## src/rtl/mem_port_arbiter.sv

```systemverilog
// Two-port arbiter that time-shares a single-port synchronous memory between port A
// (priority) and port B, with a starvation limit that forces B through.
module mem_port_arbiter #(
  parameter int DataWidth   = 8,
  parameter int AddrWidth   = 8,
  parameter int StarveLimit = 4
) (
  input  logic                 Clk,
  input  logic                 Reset,
  input  logic                 A_Req,
  input  logic                 A_Wr,
  input  logic [AddrWidth-1:0] A_Addr,
  input  logic [DataWidth-1:0] A_DIn,
  output logic                 A_Ack,
  output logic [DataWidth-1:0] A_DOut,
  input  logic                 B_Req,
  input  logic                 B_Wr,
  input  logic [AddrWidth-1:0] B_Addr,
  input  logic [DataWidth-1:0] B_DIn,
  output logic                 B_Ack,
  output logic [DataWidth-1:0] B_DOut,
  output logic [AddrWidth-1:0] MEM_Addr,
  output logic [DataWidth-1:0] MEM_DIn,
  output logic                 MEM_WrEn,
  input  logic [DataWidth-1:0] MEM_DOut,
  output logic                 Busy,
  output logic                 Owner
);

  typedef enum logic [1:0] {IDLE, ISSUE, CAPTURE, DONE} state_t;

  localparam logic [3:0] Limit = 4'(StarveLimit);

  state_t     state;
  logic [3:0] starve_cnt;
  logic       cur_wr;
  logic       grant_b;

  // B wins when A is quiet, or when A has already had its allowed run of grants
  always_comb begin
    grant_b = B_Req && (!A_Req || (starve_cnt == Limit));
  end

  always_ff @(posedge Clk or negedge Reset) begin
    if (!Reset) begin
      state      <= IDLE;
      starve_cnt <= '0;
      cur_wr     <= 1'b0;
      A_Ack      <= 1'b0;
      A_DOut     <= '0;
      B_Ack      <= 1'b0;
      B_DOut     <= '0;
      MEM_Addr   <= '0;
      MEM_DIn    <= '0;
      MEM_WrEn   <= 1'b0;
      Busy       <= 1'b0;
      Owner      <= 1'b0;
    end else begin
      case (state)
        IDLE: begin
          if (A_Req || B_Req) begin
            state    <= ISSUE;
            Busy     <= 1'b1;
            Owner    <= grant_b;
            MEM_Addr <= grant_b ? B_Addr : A_Addr;
            MEM_DIn  <= grant_b ? B_DIn : A_DIn;
            MEM_WrEn <= grant_b ? B_Wr : A_Wr;
            cur_wr   <= grant_b ? B_Wr : A_Wr;
            // Count only A grants that made a waiting B lose
            if (grant_b || !B_Req) begin
              starve_cnt <= '0;
            end else if (starve_cnt != Limit) begin
              starve_cnt <= starve_cnt + 4'd1;
            end
          end
        end
        ISSUE: begin
          state    <= CAPTURE;
          MEM_WrEn <= 1'b0;
        end
        CAPTURE: begin
          state <= DONE;
          if (Owner) begin
            B_Ack <= 1'b1;
            if (!cur_wr) B_DOut <= MEM_DOut;
          end else begin
            A_Ack <= 1'b1;
            if (!cur_wr) A_DOut <= MEM_DOut;
          end
        end
        DONE: begin
          state <= IDLE;
          A_Ack <= 1'b0;
          B_Ack <= 1'b0;
          Busy  <= 1'b0;
        end
        default: begin
          state <= IDLE;
        end
      endcase
    end
  end

endmodule

```

## config.mk

```make
export PLATFORM = asap7
export DESIGN_NAME = mem_port_arbiter
export DESIGN_NICKNAME = d
export VERILOG_FILES = /design/src/rtl/mem_port_arbiter.sv
export SDC_FILE = /design/constraint.sdc
export NUM_CORES = 1
export LEC_CHECK = 0
export ABC_AREA = 1
export ABC_CLOCK_PERIOD_IN_PS = 270
export BUFFER_PORTS_ARGS = -buffer_cell BUFx2_ASAP7_75t_R
export CAP_MARGIN = 20
export CORE_MARGIN = 2
export CORE_UTILIZATION = 50
export CORNER = BC
export DETAILED_ROUTE_END_ITERATION = 10
export PLACE_DENSITY_LB_ADDON = 0.3
export SYNTH_ARGS = -nofsm -noshare
export SYNTH_HDL_FRONTEND = slang
export SYNTH_SLANG_ARGS = --single-unit
```

## constraint.sdc

```tcl
# times in ps, capacitances in fF
create_clock -name Clk -period 270 [get_ports Clk]
set_input_delay 54 -clock Clk [delete_from_list [all_inputs] [get_ports Clk]]
set_output_delay 54 -clock Clk [all_outputs]
set_load 2 [all_outputs]
```

## asap7_excerpts/config.mk

```make
# Excerpt of asap7/config.mk
# The design's config.mk overrides what is set with ?=.
export DONT_USE_CELLS          = *x1p*_ASAP7* *xp*_ASAP7*
export DONT_USE_CELLS          += SDF* ICG*
export IO_PLACER_H             ?= M4
export IO_PLACER_V             ?= M5
export MIN_ROUTING_LAYER       ?= M2
export MIN_CLK_ROUTING_LAYER   ?= M4
export MAX_ROUTING_LAYER       ?= M7
```

## asap7_excerpts/tech.lef

```lef
# Excerpt of asap7/lef/asap7_tech_1x_201209.lef
LAYER M1
  TYPE ROUTING ;
  DIRECTION VERTICAL ;
  PITCH 0.036 ;
  WIDTH 0.018 ;
END M1
LAYER M2
  TYPE ROUTING ;
  DIRECTION HORIZONTAL ;
  WIDTH 0.018 ;
  PITCH 0.045 0.036 ;
END M2
LAYER M3
  TYPE ROUTING ;
  DIRECTION VERTICAL ;
  PITCH 0.036 ;
  WIDTH 0.018 ;
END M3
LAYER M4
  TYPE ROUTING ;
  DIRECTION HORIZONTAL ;
  PITCH 0.048 ;
  WIDTH 0.024 ;
END M4
LAYER M5
  TYPE ROUTING ;
  DIRECTION VERTICAL ;
  PITCH 0.048 ;
  WIDTH 0.024 ;
END M5
LAYER M6
  TYPE ROUTING ;
  DIRECTION HORIZONTAL ;
  PITCH 0.064 ;
  WIDTH 0.032 ;
END M6
LAYER M7
  TYPE ROUTING ;
  DIRECTION VERTICAL ;
  PITCH 0.064 ;
  WIDTH 0.032 ;
  TYPE ROUTING ;
  DIRECTION VERTICAL ;
END M7
# Excerpt of asap7/lef/asap7sc7p5t_28_R_1x_220121a.lef
SITE asap7sc7p5t
  CLASS CORE ;
  SIZE 0.054 BY 0.270 ;
END asap7sc7p5t
```

## asap7_excerpts/setRC.tcl

```tcl
# Excerpt of asap7/setRC.tcl
# Resistance in kohm and capacitance in fF, per um of wire. Final timing uses extracted values instead.
set_layer_rc -layer M2 -resistance 4.62311E-02 -capacitance 1.84542E-01
set_layer_rc -layer M3 -resistance 3.63251E-02 -capacitance 1.53955E-01
set_layer_rc -layer M4 -resistance 2.03083E-02 -capacitance 1.89434E-01
set_layer_rc -layer M5 -resistance 1.93005E-02 -capacitance 1.71593E-01
set_layer_rc -layer M6 -resistance 1.18619E-02 -capacitance 1.76146E-01
set_layer_rc -layer M7 -resistance 1.25311E-02 -capacitance 1.47030E-01
set_wire_rc -signal -resistance 3.23151E-02 -capacitance 1.73323E-01
set_wire_rc -clock -resistance 5.13971E-02 -capacitance 1.44549E-01
```

## asap7_excerpts/cells.lib

```liberty
/* Excerpt of the cell library that the flow read, with its values unchanged. It holds, for a
   selection of cell families, the type with the most total area after synthesis of the first run.
   It also covers part of the worst setup path after layout of the first run. Delay tables are given
   for some arcs of that path, cut to the rows and columns near its slews and loads. Of an arc's
   conditions, only those that set its delay on the path are kept. All files have the units and
   conditions of the first. Other cells, attributes and tables are omitted. */
/* asap7/lib/NLDM/asap7sc7p5t_AO_RVT_FF_nldm_211120.lib.gz */
library (asap7sc7p5t_AO_RVT_FF_nldm_211120) {
  delay_model : table_lookup;
  capacitive_load_unit (1,ff);
  leakage_power_unit : "1pW";
  time_unit : "1ps";
  voltage_unit : "1V";
  input_threshold_pct_fall : 50;
  input_threshold_pct_rise : 50;
  nom_temperature : 0;
  nom_voltage : 0.77;
  output_threshold_pct_fall : 50;
  output_threshold_pct_rise : 50;
  slew_lower_threshold_pct_fall : 10;
  slew_lower_threshold_pct_rise : 10;
  slew_upper_threshold_pct_fall : 90;
  slew_upper_threshold_pct_rise : 90;
  operating_conditions (PVT_0P77V_0C) {
    process : 1;
    temperature : 0;
    voltage : 0.77;
  }
  lu_table_template (delay_template_7x7_x1) {
    variable_1 : input_net_transition;
    variable_2 : total_output_net_capacitance;
  }
  cell (AOI21x1_ASAP7_75t_R) {
    area : 0.11664;
    leakage_power () {
      value : 80.7926;
    }
    pin (Y) {
      direction : output;
      function : "(!A1 * !B) + (!A2 * !B)";
      timing () {
        related_pin : "B";
        timing_sense : negative_unate;
        timing_type : combinational;
        when : "(A1 * !A2)";
        cell_rise (delay_template_7x7_x1) {
          index_1 ("20, 40, 80");
          index_2 ("0.72, 1.44");
          values ( \
            "11.4443, 13.8547", \
            "14.6526, 17.8209", \
            "19.029, 23.0274" \
          );
        }
      }
    }
    pin (A1) {
      direction : input;
      capacitance : 1.23979;
    }
    pin (A2) {
      direction : input;
      capacitance : 1.08977;
    }
    pin (B) {
      direction : input;
      capacitance : 1.24162;
    }
  }
}
/* asap7/lib/NLDM/asap7sc7p5t_INVBUF_RVT_FF_nldm_220122.lib.gz */
library (asap7sc7p5t_INVBUF_RVT_FF_nldm_211120) {
  lu_table_template (delay_template_7x7_x1) {
    variable_1 : input_net_transition;
    variable_2 : total_output_net_capacitance;
  }
  cell (INVx2_ASAP7_75t_R) {
    area : 0.05832;
    pin (Y) {
      direction : output;
      function : "!A";
      timing () {
        related_pin : "A";
        timing_sense : negative_unate;
        timing_type : combinational;
        cell_rise (delay_template_7x7_x1) {
          index_1 ("40, 80, 160");
          index_2 ("23.04, 46.08, 92.16");
          values ( \
            "45.7047, 75.9444, 136.188", \
            "59.4439, 89.9515, 150.031", \
            "80.322, 117.479, 178.268" \
          );
        }
      }
    }
    pin (A) {
      direction : input;
      capacitance : 1.32045;
    }
  }
}
/* asap7/lib/NLDM/asap7sc7p5t_SIMPLE_RVT_FF_nldm_211120.lib.gz */
library (asap7sc7p5t_SIMPLE_RVT_FF_nldm_250407) {
  lu_table_template (delay_template_7x7) {
    variable_1 : input_net_transition;
    variable_2 : total_output_net_capacitance;
  }
  cell (NAND2x1_ASAP7_75t_R) {
    area : 0.08748;
    pin (Y) {
      direction : output;
      function : "(!A) + (!B)";
      timing () {
        related_pin : "A";
        timing_sense : negative_unate;
        timing_type : combinational;
        cell_rise (delay_template_7x7) {
          index_1 ("20, 40, 80");
          index_2 ("1.44, 2.88, 5.76");
          values ( \
            "14.6909, 18.764, 26.4519", \
            "19.5726, 24.8797, 33.49", \
            "26.6672, 33.6571, 44.9163" \
          );
        }
      }
    }
    pin (A) {
      direction : input;
      capacitance : 1.07898;
    }
    pin (B) {
      direction : input;
      capacitance : 1.08055;
    }
  }
  cell (NOR2x1_ASAP7_75t_R) {
    area : 0.08748;
    cell_leakage_power : 45.8729;
    leakage_power () {
      value : 45.8729;
    }
    pin (Y) {
      direction : output;
      function : "(!A * !B)";
      timing () {
        related_pin : "A";
        timing_sense : negative_unate;
        timing_type : combinational;
        cell_fall (delay_template_7x7) {
          index_1 ("80, 160");
          index_2 ("2.88, 5.76, 11.52");
          values ( \
            "28.4973, 39.1519, 55.9191", \
            "37.3514, 51.4132, 73.4674" \
          );
        }
      }
    }
    pin (A) {
      direction : input;
      capacitance : 1.08944;
    }
    pin (B) {
      direction : input;
      capacitance : 1.10419;
    }
  }
  cell (NOR2x2_ASAP7_75t_R) {
    area : 0.1458;
    pin (Y) {
      direction : output;
      function : "(!A * !B)";
      timing () {
        related_pin : "A";
        timing_sense : negative_unate;
        timing_type : combinational;
        cell_fall (delay_template_7x7) {
          index_1 ("10, 20, 40");
          index_2 ("5.76, 11.52, 23.04");
          values ( \
            "13.7471, 20.5541, 34.041", \
            "16.8879, 23.7455, 37.2477", \
            "21.8272, 29.9906, 43.7167" \
          );
        }
      }
    }
    pin (A) {
      direction : input;
      capacitance : 2.10831;
    }
    pin (B) {
      direction : input;
      capacitance : 2.22658;
    }
  }
}
/* asap7/lib/NLDM/asap7sc7p5t_SEQ_RVT_FF_nldm_220123.lib */
library (asap7sc7p5t_SEQ_RVT_FF_nldm_220123) {
  lu_table_template (delay_template_7x7) {
    variable_1 : input_net_transition;
    variable_2 : total_output_net_capacitance;
  }
  cell (DFFASRHQNx1_ASAP7_75t_R) {
    area : 0.37908;
    leakage_power () {
      value : 190.671;
    }
    pin (QN) {
      direction : output;
      function : "IQN";
      timing () {
        related_pin : "CLK";
        timing_sense : non_unate;
        timing_type : rising_edge;
        cell_fall (delay_template_7x7) {
          index_1 ("20, 40");
          index_2 ("2.88, 5.76");
          values ( \
            "51.0991, 60.73", \
            "55.2367, 64.8754" \
          );
        }
      }
    }
    pin (CLK) {
      direction : input;
      capacitance : 0.503152;
    }
    pin (D) {
      direction : input;
      capacitance : 0.623429;
    }
    pin (RESETN) {
      direction : input;
      capacitance : 0.802909;
    }
    pin (SETN) {
      direction : input;
      capacitance : 1.16446;
    }
    ff (IQN,IQNN) {
      clear : "!SETN";
      clocked_on : "CLK";
      next_state : "!D";
      preset : "!RESETN";
    }
  }
}
```

; ---- Cells and area after synthesis of the first run, for the excerpt's cell types
[synth_cells_by_type]
columns = lib_cell, count, area_um2
row1 = DFFASRHQNx1, 44, 16.680
row2 = AOI21x1, 35, 4.082
row3 = NOR2x1, 41, 3.587
row4 = NAND2x1, 24, 2.100
row5 = NOR2x2, 1, 0.146
row6 = INVx2, 2, 0.117
row7 = other types (17), 91, 6.663
row8 = all cells, 238, 33.374

; ---- Worst setup path after layout of the first run, arc by arc
; With extracted wires. A load is pins plus wire; the timer also models wire resistance, so a delay can differ from the table's value at that load.
[layout_path_start]
kind = register to register
launch_clock_arrival_ps = 41.0
[layout_path_arcs]
columns = lib_cell, pins, edges, wire_delay_in_ps, input_slew_ps, fanout, load_cap_fF, arc_delay_ps
row1 = DFFASRHQNx1, CLK to QN, rise to fall, 0.0, 31.2, 5, 4.20, 57.8
row2 = NAND2x1, A to Y, fall to rise, 0.1, 34.6, 2, 2.76, 22.7
row3 = NOR2x2, A to Y, rise to fall, 0.3, 26.8, 14, 17.24, 30.6
row4 = INVx2, A to Y, fall to rise, 4.3, 54.8, 17, 23.21, 48.1
row5 = NOR2x1, A to Y, rise to fall, 2.0, 82.1, 3, 3.99, 32.8
row6 = AOI21x1, B to Y, fall to rise, 0.2, 39.9, 1, 0.74, 14.7
[layout_path_end]
t_arrival_ps = 254.7
required_ps = 298.3
slack_ps = 43.5

==> results.json, run 1 <==
{
  "p_leak_uw": 0.0185,
  "vias_per_cell": 5.52,
  "ys_seq_area_frac": 0.500,
  "peakVddDrop_mv": 5.57,
  "final_cell_mix": "BUFx2 (87), DFFASRHQNx1 (44), TIEHIx1 (44), INVx1 (44), NOR2x1 (41)",
  "clock-root-buffer": "BUFx2",
  "critPathKind": "reg2reg",
  "worstHoldPathType": "in2reg",
  "hpwlAfterDp_um": 562,
  "setup_viol": 0,
  "clockBufferDepth": 2,
  "grt_pass1_vias": 2295,
  "multi_input_area_sq_um": 13.5,
  "cts_resized": 0,
  "initial_core_util": 0.526,
  "seqCellArea_sq_um": 16.7,
  "synthToLayoutAreaGrowth_pct": 28.2,
  "layout_commonest_cell": "BUFx2",
  "report.final.slew_viol_count": 0,
  "fin_crit_sh": 0.839,
  "gp_congestion": 0.567,
  "cts_tree": "done",
  "syn-cell-area_sq_um": 33.4,
  "critPathMaxFanout": 17,
  "synth-xor-area-share": 0.00481,
  "hold_violations": 0,
  "dieWidth_um": 12.2,
  "postCtsHoldBufs": 0,
  "startpoint_type": "register",
  "cap_violations": 0,
  "num_io_pins": 83,
  "ys_warn_count": 1,
  "max_stage_delay_ps": 58,
  "startpoint": "state[0]",
  "r2r_cells": 5,
  "grt_max_degree": 45,
  "design_area_sq_um": 42.8,
  "clock.fmax_mhz": 4420,
  "synthAdderAreaFrac": 0,
  "coreArea_sq_um": 63.4,
  "synth.avg_cell_area_sq_um": 0.140,
  "synthSimpleGateAreaFrac": 0.202,
  "outcome": "complete, no violations",
  "finClkSkew_ps": 3.71,
  "r2r-start": "state[0]",
  "fp.dieH_um": 12.2,
  "cts_buffers": 5,
  "slowest_stage": "DFFASRHQNx1",
  "rrSetupSlack_ps": 44,
  "cp.required_ps": 298,
  "end_kind": "register",
  "routedWlPerCell_um": 1.65,
  "postSynthCellCount": 238,
  "cts_setup_buffers": 0,
  "nets": 409,
  "max-slew-margin-rel": 0.520,
  "critPathArrivalTime_ps": 255,
  "clkTransAtPathRegs_ps": 33,
  "clk_latency_ps": 42,
  "drt_iter0_drc": 94,
  "route.detailed.drc": 0,
  "grt_pass1_wl_um": 1150,
  "rows": 29,
  "setup.worst_path.end": "starve_cnt[3]",
  "drive_gt1_frac": 0.288,
  "antennaDiodeCount": 0,
  "grt_usage": 0.0588,
  "gr-total-overflow": 0,
  "fin_setup_tns_ps": 0,
  "cts_max_level": 2,
  "die_area_sq_um": 148,
  "timing.rr.end": "starve_cnt[3]",
  "fillCellCount": 385,
  "place_area_sq_um": 42.1,
  "ys_ff_latch": 44,
  "layout_min_cycle_time_ps": 226,
  "synth_compound_area_frac": 0.198,
  "cts_sinks": 44,
  "synth_comb_area_leader": "simple AND/OR/NAND/NOR gates",
  "vias": 2330,
  "p_per_area_nw_per_um2": 29200,
  "crit_path_cell_trace": "NAND2x1 > NOR2x2 > INVx2 > NOR2x1 > AOI21x1",
  "port_buffers": 82,
  "tightest_slew_ps": 154,
  "ys_types": 23,
  "rsz0062_at_grt": "false",
  "firstDrtPassIters": 3,
  "finalWirelength_um": 696,
  "antenna_left": 0
}
## routing by layer
layer / share of wire / GRT usage / up-vias / wire length [um]
M7: 0 / 0 / - / 0
M6: 0 / 0 / 0 / 0
M5: 0.066 / 0.0240 / 0 / 46
M4: 0.15 / 0.0470 / 46 / 105
M3: 0.44 / 0.109 / 147 / 304
M2: 0.34 / 0.112 / 1210 / 239
M1: - / - / 927 / -
## synth_stat cells
master | instances | area (sq um)
NOR3x1 | 1 | 0.160
AND2x2 | 5 | 0.437
OR2x2 | 1 | 0.0875
AO21x1 | 20 | 1.75
BUFx12f | 1 | 0.262
OAI21x1 | 5 | 0.583
INVx1 | 44 | 1.92
BUFx3 | 3 | 0.262
BUFx2 | 2 | 0.146
AOI21x1 | 35 | 4.08
BUFx6f | 1 | 0.146
INVx8 | 1 | 0.146
NAND2x2 | 1 | 0.146
NOR2x2 | 1 | 0.146
OA21x2 | 2 | 0.204
BUFx4f | 1 | 0.117
AND3x1 | 1 | 0.0875
DFFASRHQNx1 | 44 | 16.7
TIEHIx1 | 1 | 0.0437
NAND2x1 | 24 | 2.10
NOR2x1 | 41 | 3.59
XNOR2x2 | 1 | 0.160
INVx2 | 2 | 0.117
## worst max-delay path, delay by kind of cell, from the launching register on
kind | cells | cell delay [ps]
buf+inv | 1 | 48
compound gates | 1 | 15
flops | 1 | 58
simple gates | 3 | 86
## final cells by class
| class | count | area share |
|---|---|---|
| tie | 44 | 0.0450 |
| sequential | 44 | 0.390 |
| clock inverter | 3 | 0.00648 |
| clock buffer | 5 | 0.00852 |
| tap | 58 | 0.0395 |
| timing repair buffer | 83 | 0.143 |
| inverter | 47 | 0.0511 |
| multi-input combinational | 138 | 0.316 |
## power breakdown
| part | switching [uW] | internal [uW] |
|---|---|---|
| combinational | 363 | 281 |
| sequential | 69.9 | 410 |
| clock | 89.7 | 34.4 |
| total | 522 | 725 |
## cells by family after synthesis
group	count (synthesis)
other	1
buffers and inverters	55
DFF	44
xor gates and xnor gates	1
AOI/OAI and AO/OA	62
and+or+nand+nor	75
## state kept, by name (all words and copies together) (netlist names)
| register | cells |
|---|---|
| A_Ack | 1 |
| A_DOut | 8 |
| B_Ack | 1 |
| B_DOut | 8 |
| Busy | 1 |
| MEM_Addr | 8 |
| MEM_DIn | 8 |
| MEM_WrEn | 1 |
| Owner | 1 |
| cur_wr | 1 |
| starve_cnt | 4 |
| state | 2 |
## how the worst min path moves through the flow
stage | start | endpoint | slack [ps] | cells past startpoint
after floorplan | Reset | A_Ack | 37 | 0
after detailed placement | MEM_Addr[4] | MEM_Addr[4] | 48 | 3
after CTS | MEM_DOut[4] | B_DOut[4] | 21 | 2
after global placement | starve_cnt[0] | starve_cnt[0] | 47 | 1
final | MEM_DOut[6] | A_DOut[6] | 21 | 2
after global routing | MEM_DOut[4] | B_DOut[4] | 18 | 2
## per-stage QoR
step                      power, uW  setup WS, ps  hold slack, ps  std cells   util
after global routing           1300          35.6            18.2        422  0.674
final                          1250          43.5            21.5        422  0.674
after floorplan                 967          98.5            37.1        281      -
after CTS                      1260          45.0            21.2        422  0.674
after global placement         1130          36.5            47.4        414  0.664
after detailed placement       1140          34.0            47.8        414  0.664
Note: power is estimated with default switching activity, not from simulation.
==> inputs of run 2 (changes only) <==
--- a/config.mk
+++ b/config.mk
@@ -5,8 +5,8 @@
 export SDC_FILE = /design/constraint.sdc
 export NUM_CORES = 1
 export LEC_CHECK = 0
-export ABC_AREA = 1
-export ABC_CLOCK_PERIOD_IN_PS = 270
+export ABC_AREA = 0
+export ABC_CLOCK_PERIOD_IN_PS = 222
 export BUFFER_PORTS_ARGS = -buffer_cell BUFx2_ASAP7_75t_R
 export CAP_MARGIN = 20
 export CORE_MARGIN = 2
==> constraint.sdc (replaced) <==
# times in ps, capacitances in fF
create_clock -name Clk -period 222 [get_ports Clk]
set_input_delay 44.4 -clock Clk [delete_from_list [all_inputs] [get_ports Clk]]
set_output_delay 44.4 -clock Clk [all_outputs]
set_load 2 [all_outputs]
==> run 2 against run 1 <==
  * Combinational power up 23%
  * Clock skew down 0.16 ps
  * Die area up 1.9%
  * Critical path depth down 1
  * Global-route usage up 0.51 points
  * Clock power about the same
  * Sequential power up 25%
  * Highest routed layer unchanged
  * Worst hold slack worse by 6.9 ps
  * Largest cell class unchanged
  * Routed wire length up 15%
  * Largest power group unchanged
==> results.json, run 2 <==
{
  "ys_warn_count": 1,
  "synthToLayoutAreaGrowth_pct": 26.3,
  "ys_ff_latch": 44,
  "wl_m3_um": 356,
  "gp_congestion": 0.560,
  "cts_resized": 0,
  "cap_violations": 0,
  "route.detailed.drc": 0,
  "critPathMaxFanout": 18,
  "die_area_sq_um": 151,
  "layout_min_cycle_time_ps": 180,
  "tightest_slew_ps": 145,
  "rows": 30,
  "cts_setup_buffers": 0,
  "finClkSkew_ps": 3.54,
  "fp.dieH_um": 12.3,
  "gr-total-overflow": 0,
  "outcome": "complete, no violations",
  "yosysTopAreaCell": "DFFASRHQNx1",
  "setup_viol": 0,
  "clock-root-buffer": "BUFx2",
  "drt-m2-wl_um": 270,
  "slowest_stage": "DFFASRHQNx1",
  "routedWlPerCell_um": 1.86,
  "clockBufferDepth": 2,
  "synth_flop_cell": "DFFASRHQNx1",
  "p_per_area_nw_per_um2": 35000,
  "dr.max_layer_used": "M5",
  "synth_area_leaders": "DFFASRHQNx1 (49%), NOR2x1 (10%), OA211x2 (6.5%), AND4x1 (6.2%), INVx1 (5.9%)",
  "critical_path.top_delay_family": "flip-flops",
  "rsz0062_at_grt": "false",
  "end_kind": "register",
  "max-slew-margin-rel": 0.546,
  "cts_tree": "done",
  "cts_max_level": 2,
  "worstHoldPathType": "in2reg",
  "coreArea_sq_um": 66.5,
  "postSynthCellCount": 250,
  "synth.avg_cell_area_sq_um": 0.137,
  "startpoint_type": "register",
  "hold_violations": 0,
  "wl_m4_um": 95,
  "postCtsHoldBufs": 0,
  "ys_seq_area_frac": 0.486,
  "post-synth-top-count-cell": "INVx1",
  "synth_top_cell_area_share": 0.486,
  "hpwlAfterDp_um": 622,
  "fin_setup_tns_ps": 0,
  "fin_crit_sh": 0.811,
  "report.final.slew_viol_count": 0,
  "num_io_pins": 83,
  "clock.fmax_mhz": 5560,
  "vias": 2692,
  "dieWidth_um": 12.3,
  "post_synth_most_frequent_cells": "INVx1 (46), DFFASRHQNx1 (44), NOR2x1 (40)",
  "grt_max_degree": 45,
  "critPathKind": "reg2reg",
  "vias_per_cell": 6.26,
  "drt_iter0_drc": 117,
  "ys_types": 24,
  "critPathArrivalTime_ps": 207,
  "drive_gt1_frac": 0.330,
  "antenna_left": 0,
  "syn-cell-area_sq_um": 34.3,
  "async_flop_share": 1.00,
  "finalPower_uw": 1520,
  "nets": 417,
  "max_stage_delay_ps": 61,
  "cts_buffers": 5,
  "peakVddDrop_mv": 6.58,
  "clk_latency_ps": 39,
  "antennaDiodeCount": 0,
  "firstDrtPassIters": 6,
  "grt_pass1_wl_um": 1260,
  "grt_usage": 0.0639,
  "initial_core_util": 0.516,
  "crit_path_cell_trace": "INVx1 > AO31x2 > AND4x1 > OR3x1",
  "path_buf_inv": 1,
  "cts_sinks": 44,
  "layout_commonest_cell": "BUFx2",
  "clkTransAtPathRegs_ps": 29,
  "finalWirelength_um": 800,
  "p_leak_uw": 0.0202,
  "cp.required_ps": 249,
  "final_cell_mix": "BUFx2 (87), INVx1 (46), DFFASRHQNx1 (44), TIEHIx1 (44), NOR2x1 (40)",
  "grt_pass1_vias": 2449,
  "port_buffers": 82
}
==> run 2: worst paths after layout <==
path / startpoint / endpoint / slack, ps / cells past startpoint
max: starve_cnt[2] / MEM_DIn[5] / 42 / 4
min: MEM_DOut[5] / B_DOut[5] / 15 / 2
max reg2reg: starve_cnt[2] / MEM_DIn[5] / 42 / 4
min reg2reg: Busy / Busy / 39 / 1
max in group asynchronous: Reset / B_DOut[1] / 164 / 1
min in group asynchronous: Reset / MEM_DIn[3] / 26 / 1
==> run 2: cell families after synthesis <==
kind of cell / after synthesis / share of synthesized area
other cells: 1 / 0.00127
buf+inv: 64 / 0.109
flops: 44 / 0.486
simple gates: 88 / 0.234
xor+xnor: 1 / 0.00467
compound gates: 52 / 0.164
==> run 2: worst register-to-register path: cells and delay by family, from the launching register on <==
| kind | cells | stage delay (ps) |
|---|---|---|
| DFF | 1 | 61 |
| and+or+nand+nor | 2 | 43 |
| AOI/OAI and AO/OA | 1 | 39 |
| buffers and inverters | 1 | 25 |
==> run 2: power breakdown <==
group	internal, uW	leakage, uW	switching [uW]
clock	33.3	0.000266	92.7
sequential	485	0.00497	114
combinational	392	0.0150	399
total	910	0.0202	606
==> run 2: cell type report <==
type	instances	area, sq um
fillers	384	23.1
flip-flops and latches	44	16.7
multi-input cells	141	13.8
repair buffers	89	6.71
inverters	46	2.01
tie cells	44	1.92
well taps	60	1.75
clock buffers	5	0.365
clock inverters	1	0.0729
==> run 2: per-stage QoR <==
stage	area (sq um)	utilization	setup slack [ps]	hold WS, ps	instances
3_3_place_gp	42.9	0.645	30.3	38.3	424
2_1_floorplan	36.2	-	48.8	27.5	293
3_5_place_dp	42.9	0.645	28.3	38.5	424
4_1_cts	43.3	0.652	45.7	14.5	430
6_report	43.3	0.652	42.1	14.6	430
5_1_grt	43.3	0.652	37.5	12.2	430
==> run 2: layer usage <==
layer | global-route usage | vias to the layer above
M1 | - | 1028
M6 | 0 | 0
M3 | 0.115 | 217
M2 | 0.143 | 1386
M5 | 0.0339 | 0
M7 | 0 | -
M4 | 0.0241 | 61
==> inputs of run 3 (changes only) <==
--- a/config.mk
+++ b/config.mk
@@ -6,7 +6,7 @@
 export NUM_CORES = 1
 export LEC_CHECK = 0
 export ABC_AREA = 0
-export ABC_CLOCK_PERIOD_IN_PS = 222
+export ABC_CLOCK_PERIOD_IN_PS = 177
 export BUFFER_PORTS_ARGS = -buffer_cell BUFx2_ASAP7_75t_R
 export CAP_MARGIN = 20
 export CORE_MARGIN = 2
==> constraint.sdc (replaced) <==
# times in ps, capacitances in fF
create_clock -name Clk -period 177 [get_ports Clk]
set_input_delay 35.4 -clock Clk [delete_from_list [all_inputs] [get_ports Clk]]
set_output_delay 35.4 -clock Clk [all_outputs]
set_load 2 [all_outputs]
==> run 3 against run 2 <==
  * Clock-buffer cell count up 2
  * Critical path depth unchanged
  * Core utilization up 2.3 points
  * Cell area up 3.6%
  * Sequential power up 24%
  * Worst hold slack worse by 13 ps
  * Global-route usage about the same
  * Total power up 31%
  * Flip-flop and latch count unchanged
  * Routed wire length up 2.0%
  * Highest routed layer unchanged
==> results.json, run 3 (synthesis results as in run 2) <==
{
  "outcome": "complete, no violations",
  "gr-total-overflow": 0,
  "num_io_pins": 83,
  "firstDrtPassIters": 4,
  "clock.fmax_mhz": 5850,
  "gp_congestion": 0.547,
  "design_area_sq_um": 44.9,
  "worstHoldPathType": "in2async",
  "drt_iter0_drc": 127,
  "fin_crit_sh": 0.965,
  "cts_resized": 0,
  "dieWidth_um": 12.3,
  "max-slew-margin-rel": 0.752,
  "report.final.slew_viol_count": 0,
  "port_buffers": 82,
  "vias_per_cell": 6.19,
  "layout_commonest_cell": "BUFx2",
  "rows": 30,
  "dr.max_layer_used": "M5",
  "rsz0062_at_grt": "false",
  "postCtsHoldBufs": 0,
  "vias": 2735,
  "grt_pass1_wl_um": 1250,
  "finClkSkew_ps": 3.23,
  "finalWirelength_um": 816,
  "hpwlAfterDp_um": 621,
  "end_kind": "register",
  "layout_min_cycle_time_ps": 171,
  "grt_usage": 0.0635,
  "die_area_sq_um": 151,
  "initial_core_util": 0.516,
  "place_area_sq_um": 44.0,
  "grt_pass1_vias": 2470,
  "cp.required_ps": 205,
  "hold_slack_ps": 1.40,
  "nets": 427,
  "startpoint_type": "register",
  "fin_setup_tns_ps": 0,
  "critPathKind": "reg2reg",
  "clock-root-buffer": "BUFx2",
  "wl_m4_um": 89,
  "clk_latency_ps": 40,
  "cts_tree": "done",
  "antennaDiodeCount": 0,
  "clkTransAtPathRegs_ps": 30,
  "cts_sinks": 44,
  "setup_viol": 0,
  "drt-m2-wl_um": 277,
  "peakVddDrop_mv": 9.67,
  "fp.dieH_um": 12.3,
  "cts_max_level": 2,
  "tightest_slew_ps": 79.2,
  "grt_max_degree": 45,
  "hold_violations": 0,
  "wl_m3_um": 376,
  "cts_buffers": 5,
  "cap_violations": 0,
  "coreArea_sq_um": 66.5,
  "synthToLayoutAreaGrowth_pct": 30.9,
  "clockBufferDepth": 2,
  "routedWlPerCell_um": 1.85,
  "antenna_left": 0,
  "route.detailed.drc": 0,
  "p_per_area_nw_per_um2": 44300,
  "critPathArrivalTime_ps": 199,
  "critPathMaxFanout": 18,
  "final_cell_mix": "BUFx2 (88), INVx1 (46), DFFASRHQNx1 (44), TIEHIx1 (44), NOR2x1 (40)",
  "drive_gt1_frac": 0.351,
  "cts_setup_buffers": 0,
  "p_leak_uw": 0.0218
}
-- run 3: cell types whose count changed in the layout (fill, tap and decap cells not counted), sizes merged --
cell  before  now
BUF       94  105
OA31       1    2
-- run 3: metrics by stage --
| stage | utilization | instances | worst slack [ps] | power [uW] |
|---|---|---|---|---|
| 3_3_place_gp | 0.662 | 433 | 9.08 | 1790 |
| 5_1_grt | 0.675 | 442 | 2.08 | 2070 |
| 2_1_floorplan | - | 293 | 3.81 | 1530 |
| 3_5_place_dp | 0.662 | 433 | 8.52 | 1800 |
| 4_1_cts | 0.672 | 441 | 4.34 | 1990 |
| 6_report | 0.675 | 442 | 6.18 | 1990 |
-- run 3: power breakdown --
part	internal, uW	total, uW	leakage (uW)	switching (uW)
clock	74.8	197	0.000478	122
sequential	608	745	0.00497	137
combinational	523	1040	0.0163	521
total	1210	1990	0.0218	781
-- run 3: final cells by class --
class,count,area [sq um]
clock buffers,7,0.612
clock inverters,1,0.0875
fillers,400,21.6
inverters,46,2.01
multi-input cells,142,14.1
flip-flops and latches,44,16.7
well taps,60,1.75
tie cells,44,1.92
repair buffers,98,7.79
-- run 3: worst paths after layout --
check / start / end / slack (ps) / cells after the start
min in group Clk: MEM_DOut[4] / A_DOut[4] / 5 / 2
hold reg to reg: Busy / Busy / 39 / 1
setup reg to reg: starve_cnt[2] / MEM_DIn[2] / 6 / 4
hold / removal: Reset / MEM_DIn[3] / 1 / 2
setup / recovery: starve_cnt[2] / MEM_DIn[2] / 6 / 4
max in group asynchronous: Reset / MEM_DIn[0] / 148 / 2
-- run 3: worst max-delay path, cell delays in order (launching register included) --
cell,delay (ps)
DFFASRHQNx1,59
INVx1,17
AO31x2,36
AND4x1,27
OR3x1,13
-- run 3: per-layer routing --
layer	up-vias	global-route usage
M1	1053	-
M2	1402	0.137
M3	220	0.120
M4	60	0.0217
M5	0	0.0344
M6	0	0
M7	-	0
